===== src/rtl/keypad_entry.sv =====
// Keypad entry: synchronises the key code stream, records one event per press into a BCD buffer and converts it to binary on confirm.
// Optional range check on confirmed values is enabled by defining KEYPAD_LIMIT_EN.
module keypad_entry #(
    parameter int DIGITS    = 3,
    parameter int VAL_W     = 10,
    parameter int MAX_VALUE = 500
) (
    input  logic                  clk,
    input  logic                  reset,
    input  logic [3:0]            key_code,
    output logic [4*DIGITS-1:0]   entry_bcd,
    output logic [2:0]            entry_cnt,
    output logic [VAL_W-1:0]      value_out,
    output logic                  value_valid,
    output logic                  start_pulse,
    output logic                  err_pulse,
    output logic                  busy
);

    localparam int BW = 4 * DIGITS;

    if (DIGITS < 1 || DIGITS > 7) begin : g_bad_digits
        $error("keypad_entry: DIGITS must be 1..7");
    end
    if (VAL_W < $clog2(10 ** DIGITS)) begin : g_bad_width
        $error("keypad_entry: VAL_W too narrow for DIGITS");
    end
    if (MAX_VALUE < 0) begin : g_bad_max
        $error("keypad_entry: MAX_VALUE must be non-negative");
    end

    typedef enum logic [1:0] {IDLE, WAIT_REL, CONV, DONE} state_t;

    state_t            state_q, state_d;
    logic [3:0]        key_m_q, key_s_q;
    logic [BW-1:0]     bcd_q, bcd_d;
    logic [2:0]        cnt_q, cnt_d;
    logic [2:0]        idx_q, idx_d;
    logic [VAL_W-1:0]  acc_q, acc_d;
    logic [VAL_W-1:0]  value_q, value_d;
    logic              valid_q, valid_d;
    logic              start_q, start_d;
    logic              err_q, err_d;
    logic [3:0]        digit;

    always_ff @(posedge clk or negedge reset) begin
        if (!reset) begin
            key_m_q <= 4'hF;
            key_s_q <= 4'hF;
        end else begin
            key_m_q <= key_code;
            key_s_q <= key_m_q;
        end
    end

    always_comb begin
        digit = '0;
        for (int unsigned i = 0; i < DIGITS; i++) begin
            if (idx_q == 3'(i)) digit = bcd_q[4*i +: 4];
        end
    end

    always_comb begin
        state_d = state_q;
        bcd_d   = bcd_q;
        cnt_d   = cnt_q;
        idx_d   = idx_q;
        acc_d   = acc_q;
        value_d = value_q;
        valid_d = 1'b0;
        start_d = 1'b0;
        err_d   = 1'b0;
        case (state_q)
            IDLE: begin
                if (key_s_q != 4'hF) begin
                    state_d = WAIT_REL;
                    if (key_s_q <= 4'd9) begin
                        if (cnt_q < 3'(DIGITS)) begin
                            bcd_d = BW'({bcd_q, key_s_q});
                            cnt_d = cnt_q + 3'd1;
                        end else begin
                            err_d = 1'b1;
                        end
                    end else begin
                        case (key_s_q)
                            4'hA: start_d = 1'b1;
                            4'hB: begin
                                bcd_d = '0;
                                cnt_d = '0;
                            end
                            4'hC: begin
                                if (cnt_q == 3'd0) begin
                                    err_d = 1'b1;
                                end else begin
                                    state_d = CONV;
                                    acc_d   = '0;
                                    idx_d   = 3'(DIGITS - 1);
                                end
                            end
                            default: ;
                        endcase
                    end
                end
            end
            WAIT_REL: begin
                if (key_s_q == 4'hF) state_d = IDLE;
            end
            CONV: begin
                // Unused upper digits are zero, so scanning all DIGITS positions is safe.
                acc_d = acc_q * VAL_W'(10) + VAL_W'(digit);
                if (idx_q == 3'd0) state_d = DONE;
                else               idx_d   = idx_q - 3'd1;
            end
            DONE: begin
`ifdef KEYPAD_LIMIT_EN
                if (int'(acc_q) > MAX_VALUE) begin
                    err_d = 1'b1;
                end else begin
                    value_d = acc_q;
                    valid_d = 1'b1;
                end
`else
                value_d = acc_q;
                valid_d = 1'b1;
`endif
                bcd_d   = '0;
                cnt_d   = '0;
                state_d = WAIT_REL;
            end
            default: state_d = IDLE;
        endcase
    end

    always_ff @(posedge clk or negedge reset) begin
        if (!reset) begin
            state_q <= IDLE;
            bcd_q   <= '0;
            cnt_q   <= '0;
            idx_q   <= '0;
            acc_q   <= '0;
            value_q <= '0;
            valid_q <= 1'b0;
            start_q <= 1'b0;
            err_q   <= 1'b0;
        end else begin
            state_q <= state_d;
            bcd_q   <= bcd_d;
            cnt_q   <= cnt_d;
            idx_q   <= idx_d;
            acc_q   <= acc_d;
            value_q <= value_d;
            valid_q <= valid_d;
            start_q <= start_d;
            err_q   <= err_d;
        end
    end

    assign entry_bcd   = bcd_q;
    assign entry_cnt   = cnt_q;
    assign value_out   = value_q;
    assign value_valid = valid_q;
    assign start_pulse = start_q;
    assign err_pulse   = err_q;
    assign busy        = (state_q == CONV) || (state_q == DONE);

endmodule


===== config.mk =====
export PLATFORM = ihp-sg13g2
export DESIGN_NAME = keypad_entry
export DESIGN_NICKNAME = d
export VERILOG_FILES = /design/src/rtl/keypad_entry.sv
export SDC_FILE = /design/constraint.sdc
export NUM_CORES = 1
export LEC_CHECK = 0
export BUFFER_PORTS_ARGS = -buffer_cell sg13g2_buf_2
export CORE_MARGIN = 20
export CORE_UTILIZATION = 51
export CTS_CLUSTER_SIZE = 6
export DETAILED_ROUTE_END_ITERATION = 6
export PLACE_DENSITY = 0.83
export SLEW_MARGIN = 0
export SYNTH_ARGS = -nofsm -noshare
export SYNTH_HDL_FRONTEND = slang
export SYNTH_SLANG_ARGS = --single-unit

===== constraint.sdc =====
create_clock -name clk -period 1.4 [get_ports clk]
set_input_delay 0.14 -clock clk [delete_from_list [all_inputs] [get_ports clk]]
set_output_delay 0.14 -clock clk [all_outputs]
set_load 0.1 [all_outputs]

===== ihp-sg13g2_excerpts/config.mk =====
# Excerpt of ihp-sg13g2/config.mk
# A value set with ?= is a default, which the design's own settings replace.
export DONT_USE_CELLS += \
sg13g2_lgcp_1 \
sg13g2_sighold \
sg13g2_slgcp_1 \
sg13g2_dfrbp_2
export MIN_ROUTING_LAYER    ?= Metal2
export MAX_ROUTING_LAYER    ?= Metal5

===== ihp-sg13g2_excerpts/tech.lef =====
# Excerpt of ihp-sg13g2/lef/sg13g2_tech.lef
LAYER Metal2
  TYPE ROUTING ;
  DIRECTION VERTICAL ;
  PITCH 0.48 ;
  WIDTH 0.20 ;
END Metal2
LAYER Metal3
  TYPE ROUTING ;
  DIRECTION HORIZONTAL ;
  PITCH 0.42 ;
  WIDTH 0.20 ;
END Metal3
LAYER Metal4
  TYPE ROUTING ;
  DIRECTION VERTICAL ;
  PITCH 0.48 ;
  WIDTH 0.20 ;
END Metal4
LAYER Metal5
  TYPE ROUTING ;
  DIRECTION HORIZONTAL ;
  PITCH 0.42 ;
  WIDTH 0.20 ;
END Metal5
# Excerpt of ihp-sg13g2/lef/sg13g2_stdcell.lef
SITE CoreSite
  CLASS CORE ;
  SIZE 0.48 BY 3.78 ;
END CoreSite

===== ihp-sg13g2_excerpts/setRC.tcl =====
# Excerpt of ihp-sg13g2/setRC.tcl
# Resistance in kohm and capacitance in pF, per um of wire. Final timing uses extracted values instead.
set_layer_rc -layer Metal2 -resistance 2.53519E-03 -capacitance 1.69121E-04
set_layer_rc -layer Metal3 -resistance 1.54329E-03 -capacitance 1.82832E-04
set_layer_rc -layer Metal4 -resistance 6.31424E-04 -capacitance 1.66454E-04
set_layer_rc -layer Metal5 -resistance 6.84051E-04 -capacitance 8.57431E-05
set_wire_rc -signal -resistance 2.07259E-03 -capacitance 1.73072E-04
set_wire_rc -clock -resistance 2.48603E-03 -capacitance 1.44812E-04

===== ihp-sg13g2_excerpts/cells.lib =====
/* An excerpt, not the whole library; the values are those that the flow read. It holds, for a
   selection of cell families, the type with the most total area after synthesis (run 1). It also
   covers part of the worst setup path after synthesis (run 1). Delay tables are given for some arcs
   of that path, cut to the rows and columns near its slews and loads. Of an arc's conditions, only
   those that set its delay on the path are kept. Other cells, attributes and tables are omitted. */
/* ihp-sg13g2/lib/sg13g2_stdcell_typ_1p20V_25C.lib */
library (sg13g2_stdcell_typ_1p20V_25C) {
  delay_model : table_lookup;
  capacitive_load_unit (1,pf);
  leakage_power_unit : "1pW";
  time_unit : "1ns";
  voltage_unit : "1V";
  input_threshold_pct_fall : 50;
  input_threshold_pct_rise : 50;
  nom_temperature : 25;
  nom_voltage : 1.2;
  output_threshold_pct_fall : 50;
  output_threshold_pct_rise : 50;
  slew_lower_threshold_pct_fall : 20;
  slew_lower_threshold_pct_rise : 20;
  slew_upper_threshold_pct_fall : 80;
  slew_upper_threshold_pct_rise : 80;
  operating_conditions (sg13g2_stdcell_typ_1p20V_25C) {
    process : 1;
    temperature : 25;
    voltage : 1.2;
  }
  lu_table_template (TIMING_DELAY_7x7ds1) {
    variable_1 : input_net_transition;
    variable_2 : total_output_net_capacitance;
  }
  cell (sg13g2_a22oi_1) {
    area : 10.8486;
    pin (Y) {
      direction : "output";
      function : "!((A1*A2)+(B1*B2))";
      timing () {
        related_pin : "A2";
        timing_sense : negative_unate;
        timing_type : combinational;
        when : "(A1 * B1)";
        cell_fall (TIMING_DELAY_7x7ds1) {
          index_1 ("0.0186, 0.0966");
          index_2 ("0.001, 0.0234");
          values ( \
            "0.0483823, 0.143352", \
            "0.0785711, 0.180684" \
          );
        }
      }
    }
    pin (A1) {
      direction : "input";
      capacitance : 0.00310361;
    }
    pin (A2) {
      direction : "input";
      capacitance : 0.00309569;
    }
    pin (B1) {
      direction : "input";
      capacitance : 0.00303787;
    }
    pin (B2) {
      direction : "input";
      capacitance : 0.00301539;
    }
  }
  cell (sg13g2_buf_2) {
    area : 9.072;
    pin (X) {
      direction : "output";
      function : "A";
      timing () {
        related_pin : "A";
        timing_sense : positive_unate;
        timing_type : combinational;
        cell_fall (TIMING_DELAY_7x7ds1) {
          index_1 ("0.0186, 0.0966");
          index_2 ("0.001, 0.0468");
          values ( \
            "0.0610477, 0.122568", \
            "0.0973287, 0.160149" \
          );
        }
      }
    }
    pin (A) {
      direction : "input";
      capacitance : 0.00261926;
    }
  }
  cell (sg13g2_dfrbpq_1) {
    area : 48.9888;
    cell_leakage_power : 510.516;
    pin (Q) {
      direction : "output";
      function : "IQ";
      timing () {
        related_pin : "CLK";
        timing_sense : non_unate;
        timing_type : rising_edge;
        cell_rise (TIMING_DELAY_7x7ds1) {
          index_1 ("0.0186, 0.0966, 0.174");
          index_2 ("0.108, 0.18");
          values ( \
            "0.456284, 0.655461", \
            "0.494267, 0.693571", \
            "0.519756, 0.718981" \
          );
        }
      }
    }
    pin (CLK) {
      direction : "input";
      capacitance : 0.00276968;
    }
    pin (D) {
      direction : "input";
      capacitance : 0.00141962;
    }
    pin (RESET_B) {
      direction : "input";
      capacitance : 0.00508666;
    }
    ff (IQ,IQN) {
      clear : "RESET_B'";
      clocked_on : "CLK";
      next_state : "D";
    }
  }
  cell (sg13g2_mux2_2) {
    area : 19.9584;
    pin (X) {
      direction : "output";
      function : "(!S*A0)+(S*A1)";
      timing () {
        related_pin : "A0";
        timing_sense : positive_unate;
        timing_type : combinational;
        cell_rise (TIMING_DELAY_7x7ds1) {
          index_1 ("0.3294, 0.6408");
          index_2 ("0.001, 0.0468");
          values ( \
            "0.194989, 0.278658", \
            "0.250951, 0.342265" \
          );
        }
      }
    }
    pin (A0) {
      direction : "input";
      capacitance : 0.00277208;
    }
    pin (A1) {
      direction : "input";
      capacitance : 0.00287527;
    }
    pin (S) {
      direction : "input";
      capacitance : 0.00504218;
    }
  }
  cell (sg13g2_nand2_1) {
    area : 7.2576;
    cell_leakage_power : 81.2456;
    pin (Y) {
      direction : "output";
      function : "!(A*B)";
    }
    pin (A) {
      direction : "input";
      capacitance : 0.00288593;
    }
    pin (B) {
      direction : "input";
      capacitance : 0.00297812;
    }
  }
  cell (sg13g2_o21ai_1) {
    area : 9.072;
    cell_leakage_power : 126.64;
    pin (Y) {
      direction : "output";
      function : "!((A1+A2)*B1)";
      timing () {
        related_pin : "A2";
        timing_sense : negative_unate;
        timing_type : combinational;
        cell_rise (TIMING_DELAY_7x7ds1) {
          index_1 ("0.0186, 0.0966");
          index_2 ("0.001, 0.0234");
          values ( \
            "0.0584838, 0.216364", \
            "0.0878974, 0.251992" \
          );
        }
      }
    }
    pin (A1) {
      direction : "input";
      capacitance : 0.00337155;
    }
    pin (A2) {
      direction : "input";
      capacitance : 0.0033406;
    }
    pin (B1) {
      direction : "input";
      capacitance : 0.00320963;
    }
  }
  cell (sg13g2_or4_1) {
    area : 14.5152;
    pin (X) {
      direction : "output";
      function : "(A+B+C+D)";
      timing () {
        related_pin : "B";
        timing_sense : positive_unate;
        timing_type : combinational;
        cell_rise (TIMING_DELAY_7x7ds1) {
          index_1 ("0.0966, 0.174");
          index_2 ("0.001, 0.0234, 0.039");
          values ( \
            "0.108124, 0.176745, 0.220636", \
            "0.13646, 0.206272, 0.250108" \
          );
        }
      }
    }
    pin (A) {
      direction : "input";
      capacitance : 0.00258785;
    }
    pin (B) {
      direction : "input";
      capacitance : 0.00249715;
    }
    pin (C) {
      direction : "input";
      capacitance : 0.00246439;
    }
    pin (D) {
      direction : "input";
      capacitance : 0.00238229;
    }
  }
  cell (sg13g2_xnor2_1) {
    area : 14.5152;
    cell_leakage_power : 194.767;
    pin (Y) {
      direction : "output";
      function : "!(A^B)";
    }
    pin (A) {
      direction : "input";
      capacitance : 0.00562179;
    }
    pin (B) {
      direction : "input";
      capacitance : 0.00508831;
    }
  }
}

# ---- The excerpt's cells in the synthesized netlist (run 1)
# cell_type count area_um2
set synth_cell_usage {}
lappend synth_cell_usage {dfrbpq_1 51 2498.4}
lappend synth_cell_usage {o21ai_1 42 381.0}
lappend synth_cell_usage {nand2_1 36 261.3}
lappend synth_cell_usage {xnor2_1 18 261.3}
lappend synth_cell_usage {a22oi_1 17 184.4}
lappend synth_cell_usage {mux2_2 5 99.8}
lappend synth_cell_usage {buf_2 7 63.5}
lappend synth_cell_usage {or4_1 1 14.5}
lappend synth_cell_usage {{types not in the excerpt (21)} 141 1335.4}
lappend synth_cell_usage {{all cells} 318 5099.6}

# ---- Cell delays on the worst setup path before layout (run 1)
# OpenSTA, ideal clock, no wires.
dict set report synth_launch {
  path_type {register to register}
  launch_clk_at_ns 0.0000
}
# cell_type pins edge_in_out in_slew_ns fanout load_cap_pF arc_delay_ns
set synth_path_arcs {}
lappend synth_path_arcs {dfrbpq_1 CLK->Q rise->rise 0.0000 4 0.1088 0.4495}
lappend synth_path_arcs {mux2_2 A0->X rise->rise 0.4456 3 0.0093 0.2315}
lappend synth_path_arcs {a22oi_1 A2->Y rise->fall 0.0592 1 0.0026 0.0710}
lappend synth_path_arcs {buf_2 A->X fall->fall 0.0637 7 0.0208 0.1090}
lappend synth_path_arcs {nand3b_1 A_N->Y fall->fall 0.0455 2 0.0054 0.1144}
lappend synth_path_arcs {a221oi_1 A2->Y fall->rise 0.0784 1 0.0025 0.1555}
lappend synth_path_arcs {or4_1 B->X rise->rise 0.1036 1 0.0031 0.1170}
lappend synth_path_arcs {a22oi_1 A1->Y rise->fall 0.0278 1 0.0051 0.0657}
lappend synth_path_arcs {xnor2_1 B->Y fall->fall 0.0591 1 0.0032 0.0974}
lappend synth_path_arcs {o21ai_1 A2->Y fall->rise 0.0476 1 0.0014 0.0724}
dict set report synth_path_end {
  arrival_time_ns 1.4835
  required_time_ns 1.2717
  setup_slack_ns -0.2118
}

==> results.py, run 1 <==
metrics = {
    "run_status": {
        "status": "complete, but fails checks",
        "violations": "setup timing",
    },
    "clock_tree": {
        "clkSinkCount": 51,
        "clock_path_buffers": 2,
        "clk_latency_ns": 0.23,
        "root_buffer": "buf_4",
        "htree_levels": 3,
        "path_clk_slew_ns": 0.05,
        "cts-buffers-inserted": 9,
        "cts_tree": "built",
    },
    "place": {
        "io_buffers": 34,
        "dp_worst_setup_slack_ns": -0.05995,
        "dpl.hpwl_mm": 7.390,
        "finalWeightedCongestion": 0.5103,
    },
    "detailed_routing": {
        "drc": 0,
        "avgRoutedWirePerCell_microns": 22.24,
        "drt_first_pass_iters": 4,
        "metal3_length_mm": 3.937,
        "num_vias": 2602,
        "top_layer": "Metal4",
        "final_antenna_net_count": 0,
        "drt_wl_total_mm": 9.541,
        "vias_per_cell": 6.065,
        "wirelength_metal2_mm": 5.029,
        "dr_wl_metal4_microns": 574,
        "drtIter0Drc": 204,
    },
    "timing": {
        "holdWs_ns": 0.1066,
        "tns_ns": -0.02869,
        "relSlewSlack": 0.9030,
        "drv_fanout": 0,
        "tightest_slew_ns": 0.2432,
        "skew_ns": 0.008378,
        "min_period_ns": 1.426,
        "grt_setup_unrepaired": "true",
        "max_freq_mhz": 701.4,
        "fin_ws_ns": -0.02574,
        "slew_viol_final": 0,
        "period_share": 1.018,
        "finalHoldViolations": 0,
        "setup_viol": 2,
    },
    "global_routing": {
        "grt_max_degree": 9,
        "grt_pass1_wl_mm": 15.40,
        "grt.overflow.total": 0,
        "grt.total_usage": 0.06770,
        "antenna_found_initial": 0,
        "grt_pass1_vias": 2528,
    },
    "logic_synthesis": {
        "synth_flop_cell": "dfrbpq_1",
        "synth_comb_area_leader": "simple AND/OR/NAND/NOR gates",
        "syn_inst": 318,
        "synthesis.area_per_instance_sq_um": 16.04,
        "synth_common_cells": "dfrbpq_1 (51), o21ai_1 (42), nand2_1 (36)",
        "synth_warnings": 1,
        "synth_top_area_cell": "dfrbpq_1",
        "synth_seq_cells": 51,
        "synth_xor_area_frac": 0.05693,
        "yosys.area_share.simple": 0.1800,
        "netlist_area_sq_um": 5100,
        "yosys.cell_types.count": 29,
        "synth_nets": 324,
        "synth_top_area_share": 0.4899,
        "muxShareOfSynthArea": 0.04092,
        "yosysSeqAreaShare": 0.4899,
        "synth_most_common_cell": "dfrbpq_1",
        "synthTopCellsByArea": "dfrbpq_1 (49%), o21ai_1 (7.5%), nand2_1 (5.1%), xnor2_1 (5.1%), a22oi_1 (3.6%)",
        "synth_compound_area_frac": 0.1675,
    },
    "power_and_ir_drop": {
        "power.total_uw": 3320,
        "pwr-share-seq": 0.646,
        "p_per_area_nw_per_um2": 544.2,
        "p_int_uw": 2529,
        "pwr-share-comb": 0.181,
        "power.switching_uw": 791.6,
        "pwr-share-clk": 0.174,
        "leakagePower_uw": 0.2408,
        "ir_drop_mv": 5.335,
        "netSwitchingFraction": 0.2384,
    },
    "setup_path": {
        "reg2regPathDepth": 8,
        "crit_fanout": 4,
        "crit_family": "compound AO/OA/AOI/OAI gates",
        "path_cells": "mux2_2, mux2_2, a221oi_1, a221oi_1, or4_1, a22oi_1, xnor2_1, o21ai_1",
        "endpoint_kind": "register",
        "slowest_stage": "or4_1",
        "crit_arrival_ns": 1.53,
        "worst-setup-path-type": "register to register",
        "crit_buf_inv": 0,
        "required_ns": 1.50,
        "slowest_delay_ns": 0.22,
        "worstSetupPathDepth": 8,
        "cp-start-kind": "register",
    },
    "cells_and_area": {
        "diodes": 0,
        "final_core_util": 0.6467,
        "num-nets-final": 430,
        "area_delta_synth_final_pct": 19.64,
        "drive_above_1_share": 0.2075,
    },
    "flow_run": {
        "cap_violations": 0,
    },
    "floorplanning": {
        "fp.dieArea_sq_um": 19600,
        "core_area_sq_um": 9435,
        "die_x_microns": 140,
        "rows": 25,
        "die_h_microns": 140,
        "taps": 0,
        "start_util": 0.5406,
        "ioPinCount": 35,
    },
    "min_path": {
        "hold_path_class": "primary input to async pin",
    },
}
repair_timing:
action | in CTS | in global routing
pin swaps | 4 | 7
setup endpoints to repair | 6 | 12
gates resized for setup | 8 | 9
setup buffers | 6 | 0
hold buffers | 2 | 2
hold endpoints to repair | 2 | 2
final cells by class:
cell class | count | area (sq um)
clock buffer | 11 | 145.2
clock inverter | 5 | 27.22
timing repair buffer | 113 | 945.3
multi-input combinational | 223 | 2315
inverter | 26 | 141.5
sequential | 51 | 2527
fill | 483 | 3333
state kept, by name, indices dropped and copies added, names as in the netlist, 2 cells and up:
register and cells:
value_out 10, acc_q 10, key_m_q 4, state_q 2
idx_q 3, key_s_q 4, entry_cnt 3, entry_bcd 12
metrics by stage:
step / area, sq um / std cells
6_report: 6102 / 429
5_1_grt: 6102 / 429
4_1_cts: 6035 / 427
3_5_place_dp: 5761 / 403
3_3_place_gp: 5761 / 403
2_1_floorplan: 5124 / 318
worst register-to-register path, stage delays in order, from the launching register on:
cell,delay (ns)
dfrbpq_2,0.21
mux2_2,0.18
mux2_2,0.14
a221oi_1,0.17
a221oi_1,0.11
or4_1,0.22
a22oi_1,0.09
xnor2_1,0.09
o21ai_1,0.10
logic make-up (layout without fill, tap and decap cells):
| group | count (synthesis) | count (layout) |
|---|---|---|
| AO/OA/AOI/OAI | 85 | 85 |
| XOR/XNOR | 20 | 20 |
| buffers and inverters | 44 | 155 |
| flip-flops | 51 | 51 |
| multiplexers | 11 | 11 |
| AND/OR/NAND/NOR | 107 | 107 |
power groups by stage:
stage	Sequential (uW)	Combinational, uW	Clock, uW
after detailed placement	2170	572	0
after global routing	2150	635	647
after CTS	2140	591	603
after floorplan	2400	172	0
after global placement	2170	562	0
final	2140	600	577
metal layers:
metal / vias up / GRT usage
Metal1: 1354 / -
Metal2: 1141 / 0.1767
Metal3: 107 / 0.1019
Metal4: 0 / 0.001910
Metal5: - / 0
cells in the final DEF (no fill, tap or decap), types with 4 or more instances in the layout:
cell type      netlist  final
nor2_1              17     14
nand2b_1             5      5
buf_2                7     49
a21oi_1             15     15
nor3_1              10      8
dfrbpq_2             0     16
inv_1               26     31
a21o_1               4      4
xnor2_1             18     18
a22oi_1             17     17
mux2_2               5      5
buf_4                1      9
a221oi_1             7      7
o21ai_1             42     42
mux2_1               6      6
nand3_1              7      7
and2_1               8      8
buf_1                9     62
nand4_1              4      4
dlygate4sd3_1        0      4
dfrbpq_1            51     35
nor2b_1              8      5
nand2_1             36     34
path summary, 6_finish.rpt:
check / startpoint / end / slack, ns
worst max-delay path: idx_q[0] / acc_q[6] / -0.03
worst min-delay path: reset / key_m_q[3] / 0.11
worst max register to register: idx_q[0] / acc_q[6] / -0.03
worst min register to register: key_m_q[1] / key_s_q[1] / 0.20
max in group asynchronous: reset / entry_bcd[9] / 0.79
min in group clk: key_m_q[1] / key_s_q[1] / 0.20
(Power assumes the default switching activity.)
==> run 2, diff against run 1 <==
--- a/config.mk
+++ b/config.mk
@@ -6,7 +6,6 @@
 export NUM_CORES = 1
 export LEC_CHECK = 0
 export BUFFER_PORTS_ARGS = -buffer_cell sg13g2_buf_2
-export CORE_MARGIN = 20
 export CORE_UTILIZATION = 51
 export CTS_CLUSTER_SIZE = 6
 export DETAILED_ROUTE_END_ITERATION = 6
==> run 2 against run 1 <==
Compared with the run above:
- the run still ends with setup timing unresolved
- die area fell by 7.0%
- cell count is 0.93% lower
- final area unchanged
- clock skew shrank 0.0025 ns
- register-to-register slack hardly changed
- via count is 1.6% higher
- first-iteration DRC count down 2.9%
- critical path depth up 2
- utilization shrank 2.2 points
- power hardly changed
- largest power group unchanged
==> results.py, run 2 (same netlist as run 1, synthesis figures left out) <==
metrics = {
    "place": {
        "dpl.hpwl_mm": 7.545,
        "finalWeightedCongestion": 0.5126,
        "place_area_sq_um": 5692,
        "io_buffers": 34,
    },
    "cells_and_area": {
        "design_area_sq_um": 6102,
        "final_cell_mix": "buf_1 (61), buf_2 (44), o21ai_1 (42), nand2_1 (36), inv_1 (30)",
        "largest_reg_flops": 12,
        "drive_above_1_share": 0.2212,
        "diodes": 0,
        "n_fill_cell": 496,
        "num-nets-final": 426,
        "seq_area_sq_um": 2538,
        "multi_input_area_sq_um": 2317,
        "area_delta_synth_final_pct": 19.64,
        "final_common_cell": "buf_1",
    },
    "clock_tree": {
        "clkSinkCount": 51,
        "path_clk_slew_ns": 0.05,
        "cts-buffers-inserted": 9,
        "htree_levels": 3,
        "cts_tree": "built",
        "clock_path_buffers": 2,
        "root_buffer": "buf_4",
        "clk_latency_ns": 0.23,
    },
    "floorplanning": {
        "die_x_microns": 135,
        "core_area_sq_um": 9765,
        "start_util": 0.5223,
        "die_h_microns": 135,
        "rows": 26,
        "fp.dieArea_sq_um": 18230,
        "taps": 0,
        "ioPinCount": 35,
    },
    "timing": {
        "slew_viol_final": 0,
        "skew_ns": 0.005851,
        "drv_fanout": 0,
        "min_period_ns": 1.418,
        "tightest_slew_ns": 0.3126,
        "max_freq_mhz": 705.4,
        "grt_setup_unrepaired": "true",
        "tns_ns": -0.05254,
        "fin_ws_ns": -0.01769,
        "relSlewSlack": 0.8753,
        "setup_viol": 4,
        "finalHoldViolations": 0,
        "period_share": 1.013,
    },
    "setup_path": {
        "worst-setup-path-type": "register to register",
        "critPathLaunch": "idx_q[0]",
        "rrSetupSlack_ns": -0.02,
        "required_ns": 1.52,
        "crit_arrival_ns": 1.53,
        "cp-start-kind": "register",
        "reg2regPathDepth": 10,
        "crit_path_end": "acc_q[7]",
        "rr_endpoint": "acc_q[7]",
        "reg2reg_from": "idx_q[0]",
        "crit_fanout": 4,
        "endpoint_kind": "register",
    },
    "detailed_routing": {
        "final_antenna_net_count": 0,
        "avgRoutedWirePerCell_microns": 23.09,
        "vias_per_cell": 6.221,
        "wirelength_metal2_mm": 5.342,
        "dr_wl_metal4_microns": 648,
        "metal3_length_mm": 3.823,
        "drt_wl_total_mm": 9.813,
        "drtIter0Drc": 198,
        "drt_first_pass_iters": 4,
        "drc": 0,
        "num_vias": 2644,
    },
    "run_status": {
        "status": "complete, but fails checks",
        "violations": "setup timing",
    },
    "global_routing": {
        "grt.total_usage": 0.07526,
        "grt_pass1_vias": 2474,
        "grt.overflow.total": 0,
        "antenna_found_initial": 0,
        "grt_max_degree": 9,
        "grt_pass1_wl_mm": 15.51,
    },
    "power_and_ir_drop": {
        "ir_drop_mv": 8.140,
        "p_per_area_nw_per_um2": 543.8,
        "leakagePower_uw": 0.2660,
    },
    "flow_run": {
        "cap_violations": 0,
    },
    "min_path": {
        "hold_path_class": "primary input to async pin",
    },
}
run 2: worst min-delay path by stage:
stage                               to  slack, ns  cells past startpoint
after floorplan             key_s_q[0]       0.18                      0
after global placement      key_s_q[0]       0.18                      0
after detailed placement    key_s_q[0]       0.19                      0
after CTS                   key_m_q[0]     0.0007                      2
after global routing      entry_bcd[7]       0.10                      1
final                         idx_q[0]       0.12                      1
run 2: worst max-delay path: stages, from the launching register on:
cell	delay, ns
dfrbpq_2	0.21
mux2_2	0.19
a22oi_1	0.11
buf_2	0.12
nor2_2	0.05
o21ai_1	0.12
nand3_1	0.14
buf_2	0.12
a21oi_1	0.09
nand2b_1	0.10
o21ai_1	0.07
run 2: final cells by class:
cell class	count	share of cell area
Clock buffer	11	0.02379
Clock inverter	5	0.004460
Inverter	26	0.02349
Sequential cell	51	0.4160
Multi-Input combinational cell	223	0.3797
Timing Repair Buffer	109	0.1525
run 2: report_power, final:
| part | switching, uW | internal (uW) |
|---|---|---|
| Clock | 317 | 264 |
| Sequential | 64.0 | 2080 |
| Combinational | 412 | 179 |
| Total | 793 | 2520 |
run 2: repair_timing:
action | 4_1_cts | 5_1_grt
setup buffers | 3 | 10
hold buffers | 0 | 4
pin swaps | 8 | 22
gates resized for setup | 15 | 14
endpoints found under the setup margin | 4 | 16
endpoints found under the hold margin | 0 | 4
cloned | 0 | 0
run 2: metrics by stage:
step	setup slack [ns]	instances	hold WS (ns)	power [uW]	utilization
2_1_floorplan	-0.05210	318	0.1836	2576	-
3_3_place_gp	0.008683	394	0.1841	2721	0.5829
3_5_place_dp	-0.08279	394	0.1878	2739	0.5829
4_1_cts	-0.005179	412	0.0007294	3319	0.6067
5_1_grt	-0.1150	425	0.1014	3429	0.6249
6_report	-0.01769	425	0.1206	3318	0.6249
run 2: routing by layer:
metal / vias up / GRT usage / share of wire
Metal5: - / 0 / 0
Metal4: 0 / 0.002335 / 0.066
Metal1: 1348 / - / -
Metal2: 1181 / 0.2045 / 0.54
Metal3: 115 / 0.1063 / 0.39
==> run 3, diff against run 2 <==
--- a/config.mk
+++ b/config.mk
@@ -6,10 +6,12 @@
 export NUM_CORES = 1
 export LEC_CHECK = 0
 export BUFFER_PORTS_ARGS = -buffer_cell sg13g2_buf_2
-export CORE_UTILIZATION = 51
+export CELL_PAD_IN_SITES_DETAIL_PLACEMENT = 0
+export CELL_PAD_IN_SITES_GLOBAL_PLACEMENT = 1
+export CORE_UTILIZATION = 42
 export CTS_CLUSTER_SIZE = 6
 export DETAILED_ROUTE_END_ITERATION = 6
-export PLACE_DENSITY = 0.83
+export PLACE_DENSITY = 0.84
 export SLEW_MARGIN = 0
 export SYNTH_ARGS = -nofsm -noshare
 export SYNTH_HDL_FRONTEND = slang
==> run 3 against run 2 <==
Compared with the run above:
- the flow still finishes with violations (setup timing)
- final area rose by 1.5%
- cell count rose by 1.6%
- sequential share of layout area fell by 0.69 points
- die area rose by 16%
- sequential power barely moved
- worst setup slack improved by 0.017 ns
- critical path depth did not move
- fmax rose by 1.2%
- power rose by 0.80%
- sequential cell count did not move
- highest routed layer unchanged
==> results.py, run 3 (same netlist as run 1, synthesis figures left out) <==
metrics = {
    "cells_and_area": {
        "diodes": 0,
        "final_cell_mix": "buf_1 (59), buf_2 (52), o21ai_1 (42), nand2_1 (36), dfrbpq_1 (32)",
        "drive_above_1_share": 0.2338,
        "area_delta_synth_final_pct": 21.38,
        "seq_area_sq_um": 2533,
        "num-nets-final": 433,
        "final_common_cell": "buf_1",
        "largest_reg_flops": 12,
        "n_fill_cell": 664,
        "fin_cells": 432,
        "multi_input_area_sq_um": 2324,
    },
    "floorplanning": {
        "fp.dieArea_sq_um": 21080,
        "core_area_sq_um": 11630,
        "rows": 28,
        "ioPinCount": 35,
        "die_x_microns": 145.2,
        "taps": 0,
        "start_util": 0.4384,
        "die_h_microns": 145.2,
    },
    "setup_path": {
        "crit_family": "simple AND/OR/NAND/NOR gates",
        "required_ns": 1.50,
        "slowest_stage": "dfrbpq_2",
        "reg2reg_from": "idx_q[0]",
        "rr_endpoint": "acc_q[9]",
        "crit_arrival_ns": 1.50,
        "cp-start-kind": "register",
        "slowest_delay_ns": 0.21,
        "worst-setup-path-type": "register to register",
        "path_cells": "buf_8, mux2_2, mux2_1, and2_2, nand3_1, nand3_1, buf_4, nand4_1, xnor2_1, o21ai_1",
        "crit_buf_inv": 2,
        "reg2regPathDepth": 10,
        "crit_fanout": 4,
        "cpMostUsedCell": "nand3_1",
        "endpoint_kind": "register",
        "rrSetupSlack_ns": -0.0009,
    },
    "timing": {
        "relSlewSlack": 0.9094,
        "tightest_slew_ns": 0.2272,
        "slew_viol_final": 0,
        "grt_setup_unrepaired": "true",
        "skew_ns": 0.008360,
        "min_period_ns": 1.401,
        "drv_fanout": 0,
        "max_freq_mhz": 713.9,
        "finalHoldViolations": 0,
        "setup_viol": 1,
        "fin_ws_ns": -0.0008549,
        "period_share": 1.001,
    },
    "power_and_ir_drop": {
        "leakagePower_uw": 0.3719,
        "pwr-share-comb": 0.183,
        "pwr-share-seq": 0.641,
        "p_int_uw": 2539,
        "power.total_uw": 3345,
        "power.switching_uw": 805.3,
        "netSwitchingFraction": 0.2408,
        "ir_drop_mv": 6.042,
        "p_per_area_nw_per_um2": 540.2,
        "pwr-share-clk": 0.176,
    },
    "detailed_routing": {
        "drtIter0Drc": 172,
        "final_antenna_net_count": 0,
        "vias_per_cell": 5.896,
        "drt_wl_total_mm": 9.536,
        "avgRoutedWirePerCell_microns": 22.07,
        "drt_first_pass_iters": 4,
        "drc": 0,
        "num_vias": 2547,
    },
    "clock_tree": {
        "root_buffer": "buf_4",
        "clkSinkCount": 51,
        "path_clk_slew_ns": 0.05,
        "cts-buffers-inserted": 9,
        "htree_levels": 3,
        "cts_tree": "built",
        "clock_path_buffers": 2,
        "clk_latency_ns": 0.23,
    },
    "min_path": {
        "holdCritStartpoint": "key_code[1]",
        "hold_path_class": "primary input to register",
        "worstHoldPathCells": 2,
        "whs_endpoint": "key_m_q[1]",
    },
    "flow_run": {
        "cap_violations": 0,
    },
    "place": {
        "finalWeightedCongestion": 0.4884,
        "placed_cells": 405,
        "dpl.hpwl_mm": 7.268,
        "io_buffers": 34,
    },
    "global_routing": {
        "grt_pass1_wl_mm": 15.29,
        "grt_max_degree": 9,
        "grt.total_usage": 0.06064,
        "grt.overflow.total": 0,
        "antenna_found_initial": 0,
        "grt_pass1_vias": 2539,
    },
    "run_status": {
        "status": "complete, but fails checks",
        "violations": "setup timing",
    },
}
[run 3: cell types whose count changed in the layout (fill, tap and decap cells not counted), sizes merged]
cell         previous run  this run
dlygate4sd3             4         3
buf                   116       124
[run 3: power groups by stage]
stage	combinational, uW	sequential [uW]	clock [uW]
floorplan	172	2400	0
global placement	564	2160	0
detailed placement	572	2170	0
CTS	573	2140	602
global route	652	2150	663
finish	612	2140	590
[run 3: area by class of cell]
cell class,instances,share of cell area
sequential,51,0.4091
multi-input combinational,223,0.3754
timing repair buffer,116,0.1647
clock buffer,11,0.02345
inverter,26,0.02286
clock inverter,5,0.004396
[run 3: what timing repair did]
action / in CTS / in global routing
hold buffers: 0 / 3
pin swaps: 6 / 20
gates resized for setup: 6 / 24
setup buffers: 1 / 8
hold endpoints to repair: 0 / 3
setup endpoints to repair: 6 / 10
[run 3: layer usage]
metal	track usage	vias to the layer above	wire length, microns
Metal1	-	1358	-
Metal2	0.1563	1140	5110
Metal4	0	0	244
Metal5	0	-	0
Metal3	0.09397	49	4180
[run 3: worst max-delay path by stage]
stage                  start        to  slack [ns]  depth (start not counted)
finish              idx_q[0]  acc_q[9]     -0.0009                         10
global route        idx_q[0]  acc_q[6]       -0.12                         10
CTS                 idx_q[0]  acc_q[5]     -0.0008                          9
detailed placement  idx_q[0]  acc_q[5]       -0.04                          9
global placement    idx_q[0]  acc_q[6]       0.003                          8
floorplan           idx_q[0]  acc_q[6]       -0.05                          9
[run 3: through the flow]
step                hold slack, ns  area [sq um]  setup TNS (ns)  setup slack (ns)    util
finish                     0.02499          6191      -0.0008549        -0.0008549  0.5321
global route              0.005493          6191         -0.4504           -0.1156  0.5321
CTS                       0.001922          5991      -0.0008425        -0.0008425  0.5150
detailed placement          0.1855          5779        -0.08122          -0.03652  0.4967
global placement            0.1839          5779               0          0.003216  0.4967
floorplan                   0.1836          5124        -0.05210          -0.05210       -
